$ cat src/rtl/smachine_pkg.sv
// Shared opcode constants, state encoding and decode helpers for the sequencer.
package smachine_pkg;

  typedef enum logic [2:0] {
    StIdle   = 3'd0,
    StFetch  = 3'd1,
    StExec   = 3'd2,
    StMem    = 3'd3,
    StHalted = 3'd4
  } state_e;

  localparam logic [3:0] OpNop   = 4'h0;
  localparam logic [3:0] OpLoad  = 4'h1;
  localparam logic [3:0] OpStore = 4'h2;
  localparam logic [3:0] OpJmp   = 4'h3;
  localparam logic [3:0] OpBrz   = 4'h4;
  localparam logic [3:0] OpHalt  = 4'hF;

  function automatic logic is_mem_op(input logic [3:0] op);
    return (op == OpLoad) || (op == OpStore);
  endfunction

endpackage

$ cat src/rtl/smachine_seq.sv
// Fetch/execute sequencer: fetches an instruction, sequences the data-memory
// access for LOAD/STORE, updates the PC and counts retired instructions.
module smachine_seq
  import smachine_pkg::*;
#(
  parameter int unsigned DATA_W = 16,
  parameter int unsigned ADDR_W = 8,
  parameter int unsigned CNT_W  = 8
) (
  input  logic              clk,
  input  logic              reset_n,
  input  logic              enable,
  input  logic              step,
  output logic              inst_req,
  output logic [ADDR_W-1:0] PC,
  input  logic              inst_valid,
  input  logic [DATA_W-1:0] inst,
  output logic              mem_req,
  output logic              read_write,
  output logic [ADDR_W-1:0] addr,
  output logic [DATA_W-1:0] data_out_memory,
  input  logic [DATA_W-1:0] data_in_memory,
  input  logic              mem_ack,
  input  logic [DATA_W-1:0] acc_in,
  output logic              ex_valid,
  output logic [DATA_W-1:0] ld_data,
  output logic              halted,
  output logic [CNT_W-1:0]  count
);

  state_e            state;
  logic [3:0]        op_q;
  logic [ADDR_W-1:0] operand_q;
  logic              step_pend;
  logic [ADDR_W-1:0] pc_inc;
  logic              unused_inst;

  assign pc_inc          = PC + ADDR_W'(1);
  assign data_out_memory = acc_in;
  // Only the opcode and operand fields of the instruction word are decoded.
  assign unused_inst     = ^inst;

  always_ff @(posedge clk) begin
    if (!reset_n) begin
      state      <= StIdle;
      op_q       <= 4'h0;
      operand_q  <= '0;
      step_pend  <= 1'b0;
      inst_req   <= 1'b0;
      PC         <= '0;
      mem_req    <= 1'b0;
      read_write <= 1'b0;
      addr       <= '0;
      ex_valid   <= 1'b0;
      ld_data    <= '0;
      halted     <= 1'b0;
      count      <= '0;
    end else begin
      ex_valid <= 1'b0;
      unique case (state)
        StIdle: begin
          if (enable || step || step_pend) begin
            state    <= StFetch;
            inst_req <= 1'b1;
            if (step) step_pend <= 1'b1;
          end
        end

        StFetch: begin
          if (inst_req && inst_valid) begin
            op_q      <= inst[DATA_W-1 -: 4];
            operand_q <= inst[ADDR_W-1:0];
            inst_req  <= 1'b0;
            state     <= StExec;
          end
        end

        StExec: begin
          if (is_mem_op(op_q)) begin
            state      <= StMem;
            mem_req    <= 1'b1;
            addr       <= operand_q;
            read_write <= (op_q == OpStore);
          end else begin
            ex_valid  <= 1'b1;
            count     <= count + CNT_W'(1);
            step_pend <= 1'b0;
            case (op_q)
              OpJmp:   PC <= operand_q;
              OpBrz:   PC <= (acc_in == '0) ? operand_q : pc_inc;
              OpHalt:  PC <= PC;
              default: PC <= pc_inc;
            endcase
            if (op_q == OpHalt) begin
              state  <= StHalted;
              halted <= 1'b1;
            end else begin
              // Dropping enable lets the current instruction finish, then parks.
              state    <= enable ? StFetch : StIdle;
              inst_req <= enable;
            end
          end
        end

        StMem: begin
          if (mem_ack) begin
            mem_req   <= 1'b0;
            if (op_q == OpLoad) ld_data <= data_in_memory;
            PC        <= pc_inc;
            ex_valid  <= 1'b1;
            count     <= count + CNT_W'(1);
            step_pend <= 1'b0;
            state     <= enable ? StFetch : StIdle;
            inst_req  <= enable;
          end
        end

        StHalted: begin
          state <= StHalted;
        end

        default: state <= StIdle;
      endcase
    end
  end

endmodule

$ cat config.mk
export PLATFORM = asap7
export DESIGN_NAME = smachine_seq
export DESIGN_NICKNAME = d
export VERILOG_FILES = /design/src/rtl/smachine_pkg.sv /design/src/rtl/smachine_seq.sv
export SDC_FILE = /design/constraint.sdc
export NUM_CORES = 1
export LEC_CHECK = 0
export BUFFER_PORTS_ARGS = -buffer_cell BUFx2_ASAP7_75t_R
export CAP_MARGIN = 25
export CORE_MARGIN = 2
export CORE_UTILIZATION = 42
export CORNER = TC
export CTS_BUF_LIST = BUFx4_ASAP7_75t_R BUFx8_ASAP7_75t_R
export CTS_CLUSTER_DIAMETER = 30
export DETAILED_ROUTE_END_ITERATION = 10
export GPL_ROUTABILITY_DRIVEN = 0
export GPL_TIMING_DRIVEN = 0
export MAX_ROUTING_LAYER = M5
export PLACE_DENSITY = 0.68
export SYNTH_ARGS = -nofsm -noshare
export SYNTH_HDL_FRONTEND = slang
export SYNTH_SLANG_ARGS = --single-unit
$ cat constraint.sdc
# times in ps, capacitances in fF
create_clock -name clk -period 480 [get_ports clk]
set_input_delay 48 -clock clk [delete_from_list [all_inputs] [get_ports clk]]
set_output_delay 48 -clock clk [all_outputs]
set_load 2 [all_outputs]
==> impl_metrics.ini, run 1 <==
[status]
status = completed

[logic_synthesis]
synthSimpleGateAreaFrac = 0.234
yosysTopAreaCell = DFFHQNx1
yosysWarningCount = 1
synth_comb_area_leader = simple AND/OR/NAND/NOR gates
postSynthAreaPerCell_sq_um = 0.123
syn_area_sq_um = 46.2
synth_cell_types = 29
ys.flop_type = DFFHQNx1
yosys.cell_count.top_type = INVx1
ys_async_sr_fraction = 0
synth_top_area_frac = 0.385
yosys-top-cells-count = INVx1, DFFHQNx1, OA211x2
synthCells = 377
synthAdderAreaFrac = 0
synth_area_leaders = DFFHQNx1, OA211x2, INVx1
synth_xor_area_frac = 0.0186
synth_seq_cells = 61
synth_compound_area_frac = 0.229
ys_seq_area_frac = 0.385
syn_nets = 431

[setup_path]
worstPathRequired_ps = 536
critPathBufInv = 2
worstReg2RegStart = op_q[1]
crit_family = compound AO/OA/AOI/OAI gates
arrival_ps = 336
startpoint_type = flop
slowest_stage = DFFHQNx1
path_max_fanout = 10
reg2reg_slack_ps = 200
cpPeakStageDelay_ps = 55
path_class = flop to flop
r2r-end = PC[4]
worstPathCellList = BUFx6f, OR2x2, AO21x1, OR4x1, BUFx3, OA211x2, OA31x2
cp-end-kind = flop
rr_worst_depth = 7

[clock_tree]
cts_tree = done
clockRootBuffer = BUFx4
holdBufCountCts = 0
clk_path_buf_depth = 2
cts_sinks = 61
htreeDepth = 3
post-cts-setup-buffer-count = 0
ctsResizeCount = 0
clock_latency_ps = 61
clk_pin_slew_ps = 20
numCtsBuffers = 9

[detailed_routing]
wl_per_cell_microns = 2.01
drt-initial-drc-count = 126
wl_m2_microns = 448
route.detailed.drc = 0
dr_wl_m3_microns = 497
via_count = 3742
first_pass_iters = 4
drtAntennaViolNets = 0
via_per_inst = 6.50
wl_m4_microns = 127
wirelength_microns = 1160

[pwr]
cellLeakagePower_nw = 56.8
switching_share = 0.316
pwr-share-comb = 0.322
switchingPower_uw = 132
clkPwrFrac = 0.238
powerDensity_mw_per_mm2 = 7240
peakVddDrop_mv = 2.55
p_seq_frac = 0.440
p_int_uw = 286
p_total_uw = 419

[floorplan]
die_area_sq_um = 210
die_w_microns = 14.5
core_area_sq_um = 107
start_util = 0.432
rows = 38
ios = 115
fp.dieH_microns = 14.5

[grt]
grt_pass1_vias = 3593
grt_max_degree = 11
grt_overflow = 0
grt_pass1_wl_microns = 1790
grt_usage = 0.0869

[timing]
fin_hold_ws_ps = 17.0
max_slew_margin = 0.813
fin_ws_ps = 200
finalCritPeriodShare = 0.584
tightest_slew_ps = 60.0
setup_viol = 0
hold_viol = 0
tns_ps = 0
period_needed_ps = 280
rsz0062_at_grt = false
finClkSkew_ps = 3.42
drv_slew = 0
fmax_mhz = 3570

[placement]
dp_hpwl_microns = 937
post-place-ws_ps = 198
placed_area_sq_um = 56.4
port_buffers = 110
place_inst = 563

[cells_and_area]
instances_no_fill = 576
diodes = 0
final_nets = 552
syn_to_final_growth_pct = 25.2
postLayoutCoreUtil = 0.541
fin_area_sq_um = 57.8
post_route_cells_drive_above_1_share = 0.482

[hold_path]
hp-start = data_in_memory[5]
hold_path_class = input port to flop
min_to = ld_data[5]
hold_path_depth = 2

[job]
cap_violations = 0
## flip-flops by register name (all words and copies together), names as in the netlist
name,flops
PC,8
addr,8
count,8
ex_valid,1
halted,1
inst_req,1
ld_data,16
mem_req,1
op_q,4
operand_q,8
read_write,1
state,3
step_pend,1
## cell families after synthesis
logic type / count (synthesis)
simple gates: 111
xor+xnor: 5
compound gates: 92
buf+inv: 108
flops: 61
## cell usage in the layout, fill, tap and decap left out
cell type,instances
BUFx8,2
OR5x1,4
BUFx3,6
OAI21x1,1
NOR2x1,7
OR2x2,2
BUFx2,144
AO32x1,8
AND3x1,14
BUFx4,9
OA31x2,6
OA211x2,42
AND4x1,13
AO21x1,21
BUFx6f,2
NOR3x1,2
OA21x2,11
AND2x4,1
AND5x2,1
AND5x1,7
DFFHQNx1,61
OR3x1,10
AND3x2,1
INVx3,1
AOI21x1,3
INVx2,1
XNOR2x2,1
OR4x1,11
XNOR2x1,3
AND2x2,11
XOR2x1,1
INVx1,66
NAND2x1,27
## worst max-delay path by stage
stage	start	to	slack, ps	depth (start not counted)
after floorplan	op_q[1]	count[5]	211	6
after global placement	state[2]	op_q[1]	200	7
after detailed placement	op_q[1]	count[5]	198	6
after CTS	op_q[1]	PC[4]	200	7
after global routing	state[0]	ld_data[15]	192	7
final	op_q[1]	PC[4]	200	7
## power groups by stage
stage                     sequential, mW  combinational (mW)  clock, mW
after CTS                          0.185               0.135      0.101
after floorplan                    0.189               0.105          0
after detailed placement           0.191               0.134          0
after global placement             0.191               0.134          0
after global routing               0.185               0.142      0.105
final                              0.184               0.135     0.0995
## layout make-up
| cell class | count | area [sq um] |
|---|---|---|
| clock inverter | 2 | 0.131 |
| buffer | 42 | 3.30 |
| fill | 610 | 49.1 |
| sequential | 61 | 17.8 |
| timing repair buffer | 110 | 8.02 |
| tap | 76 | 2.22 |
| multi-input combinational | 208 | 22.2 |
| clock buffer | 11 | 1.27 |
| inverter | 66 | 2.89 |
## metal layers
metal  GRT usage  share of wire
M2         0.141           0.39
M3         0.119           0.43
M4        0.0297           0.11
M5        0.0399          0.075
M6             -              0
M7             -              0
## worst register-to-register path: stages, from the launching register on
cell and delay, ps:
DFFHQNx1 55, BUFx6f 26, OR2x2 27, AO21x1 26
OR4x1 47, BUFx3 31, OA211x2 40, OA31x2 24
(Power assumes the default switching activity.)
==> inputs of run 2 (changes only) <==
--- a/config.mk
+++ b/config.mk
@@ -5,6 +5,7 @@
 export SDC_FILE = /design/constraint.sdc
 export NUM_CORES = 1
 export LEC_CHECK = 0
+export ABC_AREA = 1
 export BUFFER_PORTS_ARGS = -buffer_cell BUFx2_ASAP7_75t_R
 export CAP_MARGIN = 25
 export CORE_MARGIN = 2
@@ -16,7 +17,7 @@
 export GPL_ROUTABILITY_DRIVEN = 0
 export GPL_TIMING_DRIVEN = 0
 export MAX_ROUTING_LAYER = M5
-export PLACE_DENSITY = 0.68
+export PLACE_DENSITY = 0.71
 export SYNTH_ARGS = -nofsm -noshare
 export SYNTH_HDL_FRONTEND = slang
 export SYNTH_SLANG_ARGS = --single-unit
==> constraint.sdc (replaced) <==
# times in ps, capacitances in fF
create_clock -name clk -period 230 [get_ports clk]
set_input_delay 23 -clock clk [delete_from_list [all_inputs] [get_ports clk]]
set_output_delay 23 -clock clk [all_outputs]
set_load 2 [all_outputs]
==> run 2 against run 1 <==
The run now ends with setup timing unresolved. Flip-flop and latch count did not move. Area after synthesis rose by 2.5%. Via count rose by 5.5%.
==> impl_metrics.ini, run 2 <==
[status]
status = complete, but fails checks
violations = setup timing

[cells_and_area]
final_nets = 623
largest_reg_flops = 16
fin_area_sq_um = 65.6
final_common_cell = BUFx2
syn_to_final_growth_pct = 38.5
largest-register = ld_data
post_route_cells_drive_above_1_share = 0.557
diodes = 0
final_cell_mix = BUFx2, INVx1, DFFHQNx1

[timing]
period_needed_ps = 260
setup_viol = 46
tightest_slew_ps = 66.9
fmax_mhz = 3840
max_slew_margin = 0.791
hold_viol = 0
finalCritPeriodShare = 1.13
fin_ws_ps = -30.3
tns_ps = -934
rsz0062_at_grt = true
drv_slew = 0
finClkSkew_ps = 3.98
fin_hold_ws_ps = 3.43

[detailed_routing]
dr_wl_m3_microns = 524
route.detailed.drc = 0
via_per_inst = 6.07
drtAntennaViolNets = 0
via_count = 3947
wl_per_cell_microns = 1.82
wirelength_microns = 1180
wl_m4_microns = 98
first_pass_iters = 4
wl_m2_microns = 403
drt-initial-drc-count = 62

[placement]
dp_hpwl_microns = 897
placed_area_sq_um = 57.8
port_buffers = 110

[setup_path]
worstPathRequired_ps = 280
startpoint_type = flop
arrival_ps = 310
path_max_fanout = 5
path_class = flop to flop
cp-end-kind = flop

[logic_synthesis]
ys_seq_area_frac = 0.376
synth_top_area_frac = 0.376
synth_seq_cells = 61
postSynthAreaPerCell_sq_um = 0.120
synthCells = 396
syn_area_sq_um = 47.3
yosys.cell_count.top_type = INVx1
synth_cell_types = 27
syn_nets = 450
ys_async_sr_fraction = 0
yosysTopAreaCell = DFFHQNx1
yosysWarningCount = 1
synth_area_leaders = DFFHQNx1, OA21x2, NAND2x1
yosys-top-cells-count = INVx1, DFFHQNx1, OA21x2
ys.flop_type = DFFHQNx1

[grt]
grt_max_degree = 13
grt_pass1_vias = 3914
grt_usage = 0.0878
grt_overflow = 0
grt_pass1_wl_microns = 1850

[clock_tree]
cts_sinks = 61
htreeDepth = 3
clockRootBuffer = BUFx4
numCtsBuffers = 9
clock_latency_ps = 63
cts_tree = done
clk_pin_slew_ps = 23
clk_path_buf_depth = 2

[pwr]
cellLeakagePower_nw = 69.9
powerDensity_mw_per_mm2 = 14500
peakVddDrop_mv = 6.03

[floorplan]
fp.dieH_microns = 14.6
rows = 38
start_util = 0.438
ios = 115
die_w_microns = 14.6
core_area_sq_um = 108
die_area_sq_um = 214

[job]
cap_violations = 0

[hold_path]
hold_path_class = input port to flop
## run 2: changes by cell type after synthesis, moves of 6 or more
cell / previous run / this run
AND5x1: 7 / 1
NOR2x1: 7 / 28
AO32x1: 8 / 0
BUFx2: 34 / 28
OA211x2: 42 / 12
NAND2x1: 27 / 39
OA21x2: 11 / 52
OA31x2: 6 / 0
BUFx3: 6 / 0
AO21x1: 21 / 7
OAI21x1: 1 / 14
AND4x1: 13 / 1
AOI21x1: 3 / 25
## run 2: path summary, 6_finish.rpt
check,cells past startpoint,end,from,slack [ps]
setup reg to reg,8,count[2],op_q[0],-30
hold / removal,4,PC[1],reset_n,3
hold reg to reg,1,count[4],count[4],57
setup / recovery,8,count[2],op_q[0],-30
## run 2: worst max-delay path, cell delays in order (launching register included)
cell and delay, ps:
DFFHQNx1 75, INVx2 15, NAND2x1 18, AOI21x1 18, AOI21x1 34, INVx4 19
BUFx6f 22, OR3x1 32, AOI21x1 14
## run 2: logic make-up after synthesis
family | after synthesis | share of synthesized area
xor gates and xnor gates | 5 | 0.0169
and+or+nand+nor | 116 | 0.235
DFF | 61 | 0.376
AOI/OAI and AO/OA | 110 | 0.251
buffers and inverters | 104 | 0.122
## run 2: metal layers
metal / part of all wire / GRT usage
M7: 0 / -
M3: 0.44 / 0.125
M5: 0.13 / 0.0516
M6: 0 / -
M4: 0.083 / 0.0293
M2: 0.34 / 0.128
## run 2: per-stage QoR
stage / total power [mW] / utilization / cells / setup WS (ps)
after floorplan: 0.607 / - / 396 / -38.6
after global placement: 0.660 / 0.535 / 582 / -54.0
after detailed placement: 0.662 / 0.535 / 582 / -57.0
after CTS: 0.930 / 0.597 / 643 / -26.5
after global routing: 0.979 / 0.607 / 650 / -38.2
final: 0.948 / 0.607 / 650 / -30.3
## run 2: area by class of cell
type,instances,area (sq um)
fill,607,42.5
timing repair inverter,1,0.0729
clock inverter,7,0.612
sequential,61,17.8
timing repair buffer,160,12.8
inverter,74,3.53
clock buffer,9,0.919
multi-input combinational,232,25.1
buffer,30,2.48
tap,76,2.22
## run 2: power breakdown
part / switching [mW] / internal (mW)
logic: 0.186 / 0.166
clock network: 0.132 / 0.0856
registers: 0.0220 / 0.356
total: 0.340 / 0.608
## run 2: timing repair
item                                    in CTS  in global routing
hold buffers                                18                  0
pin swaps                                   30                 20
setup buffers                               22                  7
cloned                                       5                  1
endpoints found under the setup margin      55                 56
endpoints found under the hold margin       19                  0
gates resized for setup                     31                 13
==> inputs of run 3 (changes only) <==
--- a/config.mk
+++ b/config.mk
@@ -18,6 +18,7 @@
 export GPL_TIMING_DRIVEN = 0
 export MAX_ROUTING_LAYER = M5
 export PLACE_DENSITY = 0.71
+export SETUP_SLACK_MARGIN = 5.0
 export SYNTH_ARGS = -nofsm -noshare
 export SYNTH_HDL_FRONTEND = slang
 export SYNTH_SLANG_ARGS = --single-unit
==> run 3 against run 2 <==
The flow still finishes with violations (setup timing). Clock power up 3%. Sequential share of layout area is 0.081 points higher. Utilization fell by 0.081 points. Flip-flop and latch count stayed put. Final cell count down 0.62%. Combinational power fell by 4%. Worst setup slack improved by 1.7 ps. Largest power group unchanged. Routed wire length down 1.9%. Critical path depth decreased by 1. Register-to-register slack improved by 2 ps. Maximum frequency up 0.64%. Power fell by 0.62%.
==> impl_metrics.ini, run 3 (synthesis gave the netlist of run 2 again) <==
[clock_tree]
numCtsBuffers = 9
clk_pin_slew_ps = 21
clk_path_buf_depth = 2
cts_tree = done
htreeDepth = 3
cts_sinks = 61
clock_latency_ps = 62
clockRootBuffer = BUFx4

[placement]
port_buffers = 110
dp_hpwl_microns = 893
place_inst = 582

[cells_and_area]
largest-register = ld_data
postLayoutCoreUtil = 0.606
largest_reg_flops = 16
final_cell_mix = BUFx2, INVx1, DFFHQNx1
diodes = 0
post_route_cells_drive_above_1_share = 0.560
syn_to_final_growth_pct = 38.3
final_common_cell = BUFx2
instances_no_fill = 646
final_nets = 619
fillers = 579

[timing]
finClkSkew_ps = 3.77
setup_viol = 46
rsz0062_at_grt = true
finalCritPeriodShare = 1.12
tns_ps = -796
max_slew_margin = 0.786
drv_slew = 0
period_needed_ps = 259
fmax_mhz = 3870
fin_ws_ps = -28.6
fin_hold_ws_ps = 4.77
tightest_slew_ps = 68.4
hold_viol = 0

[setup_path]
cp-end-kind = flop
slowest_stage = DFFHQNx2
cpPeakStageDelay_ps = 69
worstPathCellList = BUFx6f, AND3x4, AOI21x1, INVx4, OR2x2, NAND2x1, AND3x2
path_max_fanout = 6
worstPathRequired_ps = 279
startpoint_type = flop
arrival_ps = 308
critPathBufInv = 2
crit_family = simple AND/OR/NAND/NOR gates
path_class = flop to flop

[grt]
grt_overflow = 0
grt_pass1_wl_microns = 1820
grt_max_degree = 12
grt_usage = 0.0866
grt_pass1_vias = 3793

[pwr]
cellLeakagePower_nw = 70.3
p_total_uw = 942
peakVddDrop_mv = 5.86
powerDensity_mw_per_mm2 = 14400

[floorplan]
fp.dieH_microns = 14.6
rows = 38
die_w_microns = 14.6
die_area_sq_um = 214
ios = 115
core_area_sq_um = 108
start_util = 0.438

[status]
violations = setup timing
status = complete, but fails checks

[detailed_routing]
via_per_inst = 5.91
wl_per_cell_microns = 1.79
drtAntennaViolNets = 0
first_pass_iters = 3
drt-initial-drc-count = 55
wirelength_microns = 1160
route.detailed.drc = 0
via_count = 3820

[job]
cap_violations = 0

[hold_path]
hold_path_class = input port to flop
-- run 3: metrics by stage --
stage | setup slack (ps) | area, sq um
global placement | -55.0 | 57.8
global route | -36.5 | 65.5
detailed placement | -58.5 | 57.8
floorplan | -38.6 | 47.6
CTS | -25.8 | 64.6
finish | -28.6 | 65.5
-- run 3: tightest hold or removal path, delay by kind of cell --
family	cells	cell delay, ps
buffers and inverters	2	33
AO/OA/AOI/OAI	2	24
-- run 3: path summary, 6_finish.rpt --
path	slack [ps]	endpoint	startpoint	cells past startpoint
setup / recovery	-29	count[3]	state[2]	7
setup reg to reg	-29	count[3]	state[2]	7
hold / removal	5	PC[1]	reset_n	4
hold reg to reg	57	count[2]	count[2]	1
-- run 3: where the power goes --
part           total (mW)  switching [mW]  internal [mW]  leakage [nW]
registers           0.379          0.0220          0.357          13.6
logic               0.339           0.181          0.158          54.9
clock network       0.224           0.121          0.103          1.92
total               0.942           0.324          0.617          70.3
-- run 3: per-layer routing --
metal	vias to the layer above	part of all wire	routed length, microns	GRT usage
M5	0	0.12	144	0.0505
M6	0	0	0	-
M2	1920	0.34	390	0.126
M4	101	0.080	93	0.0247
M7	-	0	0	-
M1	1597	-	-	-
M3	202	0.46	529	0.128
-- run 3: final cells by class --
cell class | count | area (sq um) | area share
Sequential cell | 61 | 17.8 | 0.272
Tap cell | 76 | 2.22 | 0.0338
Timing Repair inverter | 1 | 0.0729 | 0.00111
Buffer | 30 | 2.52 | 0.0385
Timing Repair Buffer | 157 | 12.7 | 0.195
Clock inverter | 5 | 0.423 | 0.00646
Clock buffer | 11 | 1.20 | 0.0183
Multi-Input combinational cell | 231 | 25.0 | 0.381
Inverter | 74 | 3.50 | 0.0534
-- run 3: what timing repair did --
action | CTS | global route
resized for setup | 32 | 17
pin swaps | 30 | 13
endpoints found under the setup margin | 55 | 57
endpoints found under the hold margin | 19 | 0
setup buffers | 24 | 2
hold buffers | 18 | 0
gates cloned | 4 | 0
